File: src/rtl/conv_pkg.sv
// Shared constants and helpers for the convolution PE output path.
package conv_pkg;

    localparam int P_WIDTH = 48;

    function automatic int clog2(input int value);
        int result;
        int v;
        result = 0;
        v = value - 1;
        while (v > 0) begin
            result = result + 1;
            v = v >>> 1;
        end
        return result;
    endfunction

    // Largest value representable in a signed field of the given width.
    function automatic logic signed [P_WIDTH-1:0] sat_max(input int width);
        logic signed [P_WIDTH-1:0] one;
        one = P_WIDTH'(1);
        return (one <<< (width - 1)) - one;
    endfunction

    function automatic logic signed [P_WIDTH-1:0] sat_min(input int width);
        return ~sat_max(width);
    endfunction

endpackage

File: src/rtl/sync_fifo.sv
// Single-clock FIFO with extra-wrap-bit pointers and a synchronous flush.
module sync_fifo
    import conv_pkg::*;
#(
    parameter int WIDTH = 17,
    parameter int DEPTH = 8
) (
    input  logic             clk,
    input  logic             rst_n,
    input  logic             clear,
    input  logic             push,
    input  logic             pop,
    input  logic [WIDTH-1:0] wdata,
    output logic [WIDTH-1:0] rdata,
    output logic             full,
    output logic             empty
);

    localparam int ADDR_W = clog2(DEPTH);

    logic [WIDTH-1:0]  mem [DEPTH];
    logic [ADDR_W:0]   wr_ptr;
    logic [ADDR_W:0]   rd_ptr;
    logic              do_push;
    logic              do_pop;

    assign empty   = (wr_ptr == rd_ptr);
    assign full    = (wr_ptr[ADDR_W] != rd_ptr[ADDR_W]) &&
                     (wr_ptr[ADDR_W-1:0] == rd_ptr[ADDR_W-1:0]);
    assign do_pop  = pop && !empty;
    // A pop in the same cycle frees the slot a full FIFO needs for the push.
    assign do_push = push && (!full || do_pop);

    always_ff @(posedge clk or negedge rst_n) begin
        if (!rst_n) begin
            wr_ptr <= '0;
            rd_ptr <= '0;
        end else if (clear) begin
            wr_ptr <= '0;
            rd_ptr <= '0;
        end else begin
            if (do_push) wr_ptr <= wr_ptr + 1'b1;
            if (do_pop)  rd_ptr <= rd_ptr + 1'b1;
        end
    end

    always_ff @(posedge clk) begin
        if (do_push && !clear) mem[wr_ptr[ADDR_W-1:0]] <= wdata;
    end

    assign rdata = mem[rd_ptr[ADDR_W-1:0]];

endmodule

File: src/rtl/conv_out_collector.sv
// Filters the PE cascade stream to valid window positions, requantizes the
// kept results and queues them for write-back.
module conv_out_collector
    import conv_pkg::*;
#(
    parameter int KERNEL_SIZE = 3,
    parameter int FM_SIZE     = 3,
    parameter int SHIFT       = 0,
    parameter int OUT_WIDTH   = 16,
    parameter int RELU_EN     = 1,
    parameter int FIFO_DEPTH  = 8
) (
    input  logic                        i_clk,
    input  logic                        i_rst_n,
    input  logic                        i_en,
    input  logic signed [P_WIDTH-1:0]   i_P,
    input  logic                        i_clear,
    output logic                        o_valid,
    input  logic                        i_ready,
    output logic signed [OUT_WIDTH-1:0] o_data,
    output logic                        o_last,
    output logic                        o_frame_done,
    output logic                        o_overflow
);

    localparam int CNT_W = (FM_SIZE > 1) ? clog2(FM_SIZE) : 1;
    localparam logic [CNT_W-1:0] N_LAST = CNT_W'(FM_SIZE - 1);
    localparam logic [CNT_W-1:0] K_LAST = CNT_W'(KERNEL_SIZE - 1);
    localparam logic signed [P_WIDTH-1:0] Q_MAX = sat_max(OUT_WIDTH);
    localparam logic signed [P_WIDTH-1:0] Q_MIN = sat_min(OUT_WIDTH);

    logic [CNT_W-1:0]            col;
    logic [CNT_W-1:0]            row;
    logic                        accept;
    logic                        col_wrap;
    logic                        row_wrap;
    logic                        keep;
    logic                        last_pos;
    logic                        frame_wrap;
    logic signed [P_WIDTH-1:0]   q_shift;
    logic signed [P_WIDTH-1:0]   q_relu;
    logic signed [OUT_WIDTH-1:0] q_sat;

    logic                        stage_keep;
    logic signed [OUT_WIDTH-1:0] stage_data;
    logic                        stage_last;
    logic                        stage_done;

    logic                        fifo_push;
    logic                        fifo_pop;
    logic                        fifo_full;
    logic                        fifo_empty;
    logic [OUT_WIDTH:0]          fifo_rdata;

    // A clear cycle swallows any sample presented alongside it.
    assign accept     = i_en && !i_clear;
    assign col_wrap   = (col == N_LAST);
    assign row_wrap   = (row == N_LAST);
    assign keep       = accept && (col >= K_LAST) && (row >= K_LAST);
    assign last_pos   = col_wrap && row_wrap;
    assign frame_wrap = accept && last_pos;

    always_ff @(posedge i_clk or negedge i_rst_n) begin
        if (!i_rst_n) begin
            col <= '0;
            row <= '0;
        end else if (i_clear) begin
            col <= '0;
            row <= '0;
        end else if (i_en) begin
            if (col_wrap) begin
                col <= '0;
                row <= row_wrap ? '0 : row + 1'b1;
            end else begin
                col <= col + 1'b1;
            end
        end
    end

    always_comb begin
        q_shift = i_P >>> SHIFT;
        q_relu  = q_shift;
        if ((RELU_EN != 0) && (q_shift < 0)) q_relu = '0;
        if (q_relu > Q_MAX)      q_sat = Q_MAX[OUT_WIDTH-1:0];
        else if (q_relu < Q_MIN) q_sat = Q_MIN[OUT_WIDTH-1:0];
        else                     q_sat = q_relu[OUT_WIDTH-1:0];
    end

    always_ff @(posedge i_clk or negedge i_rst_n) begin
        if (!i_rst_n) begin
            stage_keep <= 1'b0;
            stage_data <= '0;
            stage_last <= 1'b0;
            stage_done <= 1'b0;
        end else if (i_clear) begin
            stage_keep <= 1'b0;
            stage_done <= 1'b0;
        end else begin
            stage_keep <= keep;
            stage_done <= frame_wrap;
            if (keep) begin
                stage_data <= q_sat;
                stage_last <= last_pos;
            end
        end
    end

    // Handshake: the head is offered while o_valid=1 and is consumed on any
    // cycle with o_valid && i_ready; the head never changes before that pop.
    assign fifo_pop  = o_valid && i_ready;
    assign fifo_push = stage_keep && !i_clear;

    sync_fifo #(
        .WIDTH (OUT_WIDTH + 1),
        .DEPTH (FIFO_DEPTH)
    ) u_fifo (
        .clk   (i_clk),
        .rst_n (i_rst_n),
        .clear (i_clear),
        .push  (fifo_push),
        .pop   (fifo_pop),
        .wdata ({stage_data, stage_last}),
        .rdata (fifo_rdata),
        .full  (fifo_full),
        .empty (fifo_empty)
    );

    always_ff @(posedge i_clk or negedge i_rst_n) begin
        if (!i_rst_n) begin
            o_overflow   <= 1'b0;
            o_frame_done <= 1'b0;
        end else if (i_clear) begin
            o_overflow   <= 1'b0;
            o_frame_done <= 1'b0;
        end else begin
            o_frame_done <= stage_done;
            if (stage_keep && fifo_full && !fifo_pop) o_overflow <= 1'b1;
        end
    end

    // Empty FIFO presents zeros rather than stale storage.
    assign o_valid = !fifo_empty;
    assign o_data  = fifo_empty ? '0 : fifo_rdata[OUT_WIDTH:1];
    assign o_last  = fifo_empty ? 1'b0 : fifo_rdata[0];

endmodule

File: config.mk
export PLATFORM = ihp-sg13g2
export DESIGN_NAME = conv_out_collector
export DESIGN_NICKNAME = d
export VERILOG_FILES = /design/src/rtl/conv_pkg.sv /design/src/rtl/sync_fifo.sv /design/src/rtl/conv_out_collector.sv
export SDC_FILE = /design/constraint.sdc
export NUM_CORES = 1
export LEC_CHECK = 0
export BUFFER_PORTS_ARGS = -buffer_cell sg13g2_buf_2
export CAP_MARGIN = 10
export CORE_ASPECT_RATIO = 2
export CORE_MARGIN = 24
export CORE_UTILIZATION = 59
export DETAILED_ROUTE_END_ITERATION = 6
export PLACE_DENSITY = 0.79
export SYNTH_ARGS = -nofsm -noshare
export SYNTH_HDL_FRONTEND = slang
export SYNTH_SLANG_ARGS = --single-unit
File: constraint.sdc
create_clock -name i_clk -period 1.7 [get_ports i_clk]
set_input_delay 0.34 -clock i_clk [delete_from_list [all_inputs] [get_ports i_clk]]
set_output_delay 0.34 -clock i_clk [all_outputs]
set_load 0.005 [all_outputs]
---- Word-level counts from Yosys, hierarchy flattened ----
Memory sizes are Yosys's and may differ from the RTL's.
Cells that the tools add are included.
storage, ports and cells
  input bits .............................. 53
  bits in registers ....................... 33
  bits in writable memories ............... 136
  output and inout port bits .............. 20
  word-level logic and storage cells ...... 74
  memories kept ........................... 1
operators by class
  order comparisons ....................... 5
  bitwise operators ....................... 1
  muxes and demuxes ....................... 23
  reductions and logical operators ........ 25
  add/subtract/negate cells ............... 4
  equal/unequal tests ..................... 5
memory list
  name        words  bits a word  read ports  clocked after Yosys merged registers in  wr ports  RTL line         text
  u_fifo.mem  8      17           1           0                                        1         sync_fifo.sv:21  logic [WIDTH-1:0] mem [DEPTH];
operators with widths
  cell                                                       count
  > comparator 48 x 16 -> 1 bit (second input constant)      1
  < comparator 48 x 1 -> 1 bit (second input constant)       1
  < comparator 48 x 16 -> 1 bit (second input constant)      1
  2-to-1 mux 16 bit                                          3
  2-to-1 mux 48 bit                                          1
  2-to-1 mux 4 bit                                           4
  2-to-1 mux 2 bit                                           7
  logical AND 1 bit                                          13
  nonzero test 2 bit                                         5
  adder 4 x 1 -> 4 bit (second input constant)               2
  2-to-1 mux 1 bit                                           8
  adder 2 x 1 -> 2 bit (second input constant)               2
  == test 2 bit (second input constant)                      2
  == test 4 bit                                              1
  greater-or-equal comparator 2 bit (second input constant)  2
  logical NOT 1 bit                                          4
  AND reduction 2 bit                                        2
  == test 3 bit                                              1
  logical OR 1 bit                                           1
  inequality test 1 bit                                      1
  NOT 1 bit                                                  1

---- Depth between registers and ports, before layout ----
Gate-level depths: netlist (run 1).
  depth after elaboration ................. 9
  depth in mapped cells ................... 9
  depth with buffers taken out ............ 6

---- Hierarchy ----
From an unflattened synthesis (run 1), not the netlist that was laid out.
unflattened totals
  cell total of the unflattened synthesis .. 595
  area total of the unflattened synthesis .. 15055.9 um2
modules (own cells, without submodules)
  module              cells an instance  area an instance (um2)  seq. area each (um2)  times used
  sync_fifo           458                12722.5                 7054.4                1
  conv_out_collector  137                2333.3                  1175.7                1

---- Worst setup path before layout (run 1) ----
OpenSTA, ideal clock, no wires.
  path type ............................... register -> output
  start ................................... reg u_fifo.rd_ptr[1]
  end ..................................... out o_data[10]
  arrival time ............................ 984 ps
  data required time ...................... 1360 ps
  stages on the path, launching flop included .. 6
  path buffers ............................ 2
  setup slack ............................. 376 ps
  cells stage by stage .................... dfrbpq_1 > buf_16 > buf_1 > mux4_1 > nand2_1 > a21oi_1
on the way
  word-level cells in the longest chain between the ends .. 2
  elaborated cells on any way between the ends .. 3
  classes of those cells .................. 1 x eq/ne; 1 x mux; 1 x memory
RTL lines
  item                                                       RTL line                   text
  start, declared                                            sync_fifo.sv:23            logic [ADDR_W:0] rd_ptr;
  start signal, assigned                                     sync_fifo.sv:43            if (do_pop) rd_ptr <= rd_ptr + 1'b1;
  memory read (8 x 17 bit) or == test 4 bit (tied branches)  -
  2-to-1 mux 16 bit (*)                                      conv_out_collector.sv:143  assign o_data = fifo_empty ? '0 : fifo_rdata[OUT_WIDTH:1];
  end, declared                                              conv_out_collector.sv:20   output logic signed [OUT_WIDTH-1:0] o_data,
Every way passes the cells marked *; elsewhere a longest branch is shown, timed or not.

---- Final worst setup path (run 1) ----
  start ................................... reg u_fifo.wr_ptr[0]
  end ..................................... out o_data[4]
on the way
  word-level cells in the longest chain between the ends .. 2
RTL lines
  item                    RTL line                   text
  start, declared         sync_fifo.sv:22            logic [ADDR_W:0] wr_ptr;
  start signal, assigned  sync_fifo.sv:42            if (do_push) wr_ptr <= wr_ptr + 1'b1;
  == test 4 bit           sync_fifo.sv:27            assign empty = (wr_ptr == rd_ptr);
  2-to-1 mux 16 bit       conv_out_collector.sv:143
Every way passes these cells.

==> flow_metrics.py, run 1 <==
metrics = {
    "timing": {
        "worst_pin_slew_ns": 0.3009,
        "drv_fanout": 1,
        "min_period_ns": 1.642,
        "fin_skew_ns": 0.01425,
        "rsz0062_at_grt": "yes",
        "max-slew-margin-rel_pct": 88.00,
        "max_freq_ghz": 0.6091,
        "setup_violations": 0,
        "min_period_over_period_pct": 96.58,
        "hold_viol_final": 0,
        "slew_viol_final": 0,
    },
    "setup_path": {
        "critPathArrivalTime_ns": 1.30,
        "path_class": "reg -> out",
        "slowest_delay_ns": 0.22,
        "endpoint_kind": "output pin",
        "cp_max_fo": 8,
        "critPathRequiredTime_ns": 1.36,
        "start_kind": "flip-flop",
        "slowest_stage": "dfrbpq_2",
        "cp_cell_sequence": "xnor2_1, and4_2, buf_1, buf_4, a21oi_1, buf_2",
    },
    "synthesis": {
        "ys_seq_area_share_pct": 56.27,
        "syn-cell-area_um2": 13930,
        "ys.flop_type": "dfrbpq_1",
        "yosysUniqueCellTypes": 33,
        "syn_area_per_cell_um2": 24.87,
        "synth_warnings": 1,
        "synth_common_cells": "dfrbpq_1, mux2_1, nand2_1, buf_1, mux4_1",
        "netlist_top_cells_area": "dfrbpq_1, mux2_1, mux4_1, buf_16, nand2_1",
        "netlist_instances": 560,
        "synth_top_area_share_pct": 56.27,
        "post-synth-top-count-cell": "dfrbpq_1",
        "yosys.area.top_type": "dfrbpq_1",
        "synth-seq-cells": 160,
    },
    "placement": {
        "io_buffers": 71,
        "dp_hpwl_um": 20220,
        "globalplace.congestion": 0.4895,
        "detailed_place.area_um2": 15250,
    },
    "layout": {
        "finalInstanceArea_um2": 16960,
        "antenna_cells": 0,
        "nFillCells": 924,
        "syn_to_final_growth_pct": 21.75,
        "drive_above_1_share_pct": 19.33,
        "fin_nets": 888,
    },
    "floorplan": {
        "die_x_um": 156.6,
        "taps": 0,
        "dieHeight_um": 265.3,
        "dieArea_um2": 41560,
        "rows": 56,
        "io_pins": 73,
        "start_util_pct": 60.66,
        "core_area_um2": 22960,
    },
    "run": {
        "cap_violations": 0,
    },
    "pwr": {
        "ir_drop_uv": 6195,
        "powerDensity_nw_per_um2": 545.6,
        "p_total_mw": 9.253,
        "leakage_nw": 497.3,
    },
    "drt": {
        "vias": 5147,
        "drc": 0,
        "dr.pass1.iters": 4,
        "wl_per_cell_um": 31.76,
        "drt_iter0_drc": 278,
        "vias_per_cell": 6.179,
        "ant_nets": 0,
        "drt_wl_total_um": 26460,
    },
    "global_route": {
        "grt_pass1_wl_um": 39870,
        "grt_max_degree": 17,
        "overflow": 0,
        "antenna_found_initial": 0,
        "track_usage_pct": 8.694,
        "grt_pass1_vias": 5290,
    },
    "clock_network": {
        "clock_latency_ns": 0.37,
        "h-tree-depth": 5,
        "cts-root-buf": "buf_8",
        "postCtsHoldBufs": 0,
        "cts_tree": "built",
        "clockBufferDepth": 3,
        "clk_pin_slew_ns": 0.03,
        "clkSinkCount": 160,
        "cts_inserted_buffers": 49,
    },
    "run_status": {
        "status": "complete, but fails checks",
        "violations": "max-fanout violations",
    },
    "hold_path": {
        "hp-class": "in -> reg",
    },
}
## critical path: cells and delay by family, from the launching register on
family                 cells  cell delay, ns
AND/OR/NAND/NOR            1            0.21
XOR/XNOR                   1            0.12
flip-flops                 1            0.22
buffers and inverters      3            0.33
AO/OA/AOI/OAI              1            0.05
## layer usage
metal   wire length [um]  track usage, %  up-vias
Metal1                 -               -     2575
Metal2             16300           24.96     2451
Metal3              9296           10.93      121
Metal4               854          0.4900        0
Metal5                 0               0        -
## where the power goes
part / switching, mW / internal [mW] / total, mW
Combinational: 0.0699 / 0.0361 / 0.106
Clock: 1.25 / 2.79 / 4.04
Sequential: 0.00354 / 5.10 / 5.11
Total: 1.32 / 7.93 / 9.25
## what timing repair did
| item | CTS | global route |
|---|---|---|
| endpoints found under the setup margin | 17 | 25 |
| gates resized for setup | 24 | 13 |
| setup buffers | 2 | 5 |
| pin swaps | 3 | 4 |
| gates cloned | 0 | 0 |
## area by class of cell
type | count | area, um^2 | share of cell area (%)
tie | 129 | 936.2 | 5.520
multi-input combinational | 332 | 5158 | 30.42
timing repair buffer | 157 | 1481 | 8.730
clock buffer | 49 | 1504 | 8.869
sequential | 160 | 7847 | 46.27
inverter | 6 | 32.66 | 0.1926
## flip-flops by register name, summed over array words and instances (netlist names)
register	cells
o_frame_done	1
stage_done	1
stage_keep	1
col	2
u_fifo.rd_ptr	4
o_overflow	1
u_fifo.wr_ptr	4
stage_last	1
stage_data	15
row	2
u_fifo.mem	128
## placed cells by master, fill, tap and decap left out
cell and instances:
buf_8 41, nand4_1 6, xnor2_1 5, nor2_2 1, mux2_1 128, buf_1 57
or3_1 2, o21ai_1 22, nand3_1 3, or4_1 2, nor3_1 5, nor4_2 3
tielo 1, nor2b_1 2, nor4_1 8, and3_1 1, nand2_1 37, nor2_1 22
buf_16 16, nor3_2 2, and4_2 1, or2_1 4, mux4_1 32, buf_4 8
buf_2 84, dfrbpq_2 5, a21o_1 2, nand3b_1 1, inv_1 6, dfrbpq_1 155
nand2b_1 17, xor2_1 3, tiehi 128, a21oi_1 23
## through the flow
stage | worst slack, ns | setup TNS (ns) | std cells | hold WS (ns) | utilization (%)
6_report | 0.05812 | 0 | 833 | 0.1813 | 73.85
4_1_cts | 0.001432 | 0 | 828 | 0.1585 | 73.47
2_1_floorplan | 0.3759 | 0 | 687 | 0.2464 | -
5_1_grt | -0.02661 | -0.1686 | 833 | 0.1672 | 73.85
3_3_place_gp | 0.1098 | 0 | 777 | 0.2525 | 66.43
3_5_place_dp | 0.05992 | 0 | 777 | 0.2531 | 66.43
## worst paths after layout
path / start / endpoint / slack, ns / cells past startpoint
max reg2reg: u_fifo.rd_ptr[3]$_DFFE_PN0P_ / u_fifo.mem[1][11]$_DFFE_PP_ / 0.14 / 8
min in group asynchronous: i_rst_n / stage_data[12]$_DFFE_PN0P_ / 0.24 / 1
max: u_fifo.wr_ptr[0]$_DFFE_PN0P_ / o_data[4] / 0.06 / 6
min reg2reg: stage_done$_DFF_PN0_ / o_frame_done$_DFF_PN0_ / 0.26 / 1
max in group asynchronous: i_rst_n / stage_data[11]$_DFFE_PN0P_ / 1.13 / 2
min: i_P[13] / stage_data[13]$_DFFE_PN0P_ / 0.18 / 3
## cells by family after synthesis
| kind of cell | Yosys count | share of synthesized area, % |
|---|---|---|
| AOI/OAI and AO/OA | 47 | 3.113 |
| xor gates and xnor gates | 8 | 0.8337 |
| buffers and inverters | 66 | 6.604 |
| DFF | 160 | 56.27 |
| muxes | 160 | 25.43 |
| other | 2 | 0.1042 |
| and+or+nand+nor | 117 | 7.646 |
Power figures use the tool's default switching activity.
==> run 2: changes to the inputs <==
--- a/config.mk
+++ b/config.mk
@@ -11,7 +11,9 @@
 export CORE_MARGIN = 24
 export CORE_UTILIZATION = 59
 export DETAILED_ROUTE_END_ITERATION = 6
+export GPL_TIMING_DRIVEN = 0
 export PLACE_DENSITY = 0.79
+export SKIP_CTS_REPAIR_TIMING = 1
 export SYNTH_ARGS = -nofsm -noshare
 export SYNTH_HDL_FRONTEND = slang
 export SYNTH_SLANG_ARGS = --single-unit
==> run 2 against run 1 <==
  * The flow still finishes with violations (max-fanout violations)
  * Critical path type unchanged
  * Sequential share of layout area is 2.5 points lower
  * Highest routed layer unchanged
  * Utilization rose by 4.2 points
  * Register-to-register slack lost 0.03 ns
  * Largest cell class unchanged
  * Sequential power about the same
  * Critical path depth up 2
  * Die area is the same
==> flow_metrics.py, run 2 (synthesis gave the netlist of run 1 again) <==
metrics = {
    "clock_network": {
        "clock_latency_ns": 0.37,
        "h-tree-depth": 5,
        "cts-root-buf": "buf_8",
        "clkSinkCount": 160,
        "cts_tree": "built",
        "clockBufferDepth": 3,
        "clk_pin_slew_ns": 0.03,
        "cts_inserted_buffers": 49,
    },
    "setup_path": {
        "critPathArrivalTime_ns": 1.35,
        "path_class": "reg -> out",
        "rr_startpoint": "u_fifo.rd_ptr[1]$_DFFE_PN0P_",
        "start_kind": "flip-flop",
        "endpoint_kind": "output pin",
        "critPathRequiredTime_ns": 1.36,
        "cp-startpoint": "u_fifo.rd_ptr[0]$_DFFE_PN0P_",
        "cp_max_fo": 6,
    },
    "run": {
        "cap_violations": 0,
    },
    "floorplan": {
        "dieArea_um2": 41560,
        "taps": 0,
        "core_area_um2": 22960,
        "io_pins": 73,
        "start_util_pct": 60.66,
        "dieHeight_um": 265.3,
        "rows": 56,
        "die_x_um": 156.6,
    },
    "global_route": {
        "top_usage_layer": "Metal2",
        "grt_util_metal4_pct": 0.06533,
        "overflow": 0,
        "track_usage_pct": 9.507,
        "antenna_found_initial": 0,
        "metal2_usage_pct": 27.38,
        "grt_pass1_wl_um": 42670,
        "grt_pass1_vias": 5594,
        "grt_max_degree": 17,
        "use_metal3_pct": 12.25,
    },
    "hold_path": {
        "hp-class": "in -> reg",
        "hp-start": "i_P[8]",
    },
    "timing": {
        "min_period_ns": 1.691,
        "final.setup.tns_ns": 0,
        "hold_viol_final": 0,
        "min_period_over_period_pct": 99.50,
        "worst_pin_slew_ns": 0.2516,
        "slew_viol_final": 0,
        "fin_skew_ns": 0.009323,
        "max-slew-margin-rel_pct": 89.97,
        "drv_fanout": 1,
        "rsz0062_at_grt": "yes",
        "max_freq_ghz": 0.5912,
        "setup_violations": 0,
    },
    "drt": {
        "dr.pass1.iters": 5,
        "wl_per_cell_um": 33.66,
        "drt_iter0_drc": 443,
        "vias": 5372,
        "ant_nets": 0,
        "drc": 0,
        "drt_wl_total_um": 29190,
        "vias_per_cell": 6.196,
    },
    "pwr": {
        "powerDensity_nw_per_um2": 516.8,
        "ir_drop_uv": 8269,
        "leakage_nw": 473.5,
    },
    "layout": {
        "nFillCells": 831,
        "mostFrequentLayoutCells": "dfrbpq_1, mux2_1, tiehi",
        "syn_to_final_growth_pct": 28.61,
        "fin_nets": 922,
        "finalInstanceArea_um2": 17910,
        "drive_above_1_share_pct": 21.57,
        "mostFrequentLayoutCell": "dfrbpq_1",
        "antenna_cells": 0,
        "register_area_um2": 7845,
        "multi_input_area_um2": 5200,
        "largest_reg_flops": 128,
    },
    "placement": {
        "dp_hpwl_um": 22040,
        "detailed_place.area_um2": 15850,
        "globalplace.congestion": 0.4873,
        "io_buffers": 70,
    },
    "run_status": {
        "status": "complete, but fails checks",
        "violations": "max-fanout violations",
    },
}
run 2: cell types whose count changed in the layout (fill, tap and decap cells not counted), sizes merged:
cell  change
buf      +34
run 2: metal layers:
layer / wire length [um] / up-vias
Metal3: 10180 / 162
Metal1: - / 2641
Metal4: 1239 / 0
Metal2: 17770 / 2569
Metal5: 0 / -
run 2: path summary, 6_finish.rpt:
kind | endpoint | slack, ns | cells after the start
setup / recovery | o_data[12] | 0.009 | 8
hold / removal | stage_data[8]$_DFFE_PN0P_ | 0.17 | 3
max in group asynchronous | o_overflow$_DFFE_PN0P_ | 0.69 | 5
hold reg to reg | o_frame_done$_DFF_PN0_ | 0.26 | 1
setup reg to reg | u_fifo.mem[5][7]$_DFFE_PP_ | 0.11 | 11
min in group asynchronous | u_fifo.rd_ptr[1]$_DFFE_PN0P_ | 0.31 | 2
run 2: worst max-delay path: stages, from the launching register on:
cell and delay, ns:
dfrbpq_2 0.22, buf_16 0.09, xnor2_1 0.10, and4_1 0.21, buf_8 0.09, buf_16 0.07, buf_1 0.08, a21oi_2 0.04
buf_2 0.09
run 2: power breakdown:
part / internal, mW / switching, mW / total (mW)
registers: 5.10 / 0.00145 / 5.11
clock network: 2.79 / 1.25 / 4.04
logic: 0.0375 / 0.0726 / 0.110
total: 7.93 / 1.33 / 9.26
run 2: stage by stage:
stage	utilization [%]	hold WS, ns	power, mW	cells	setup slack (ns)
final	78.01	0.1735	9.257	867	0.008507
after floorplan	-	0.2464	5.189	687	0.3759
after global routing	78.01	0.1579	9.437	867	-0.07409
after global placement	67.44	0.2509	5.240	757	0.004445
after detailed placement	69.02	0.2495	5.248	807	-0.4951
after CTS	75.57	0.1518	9.246	856	-0.9107
run 2: layout make-up:
type	instances	share of cell area, %
tie cells	129	5.226
flip-flops and latches	160	43.80
clock buffers	49	8.397
inverters	6	0.1823
repair buffers	136	8.508
multi-input cells	332	29.03
plain buffers	55	4.862
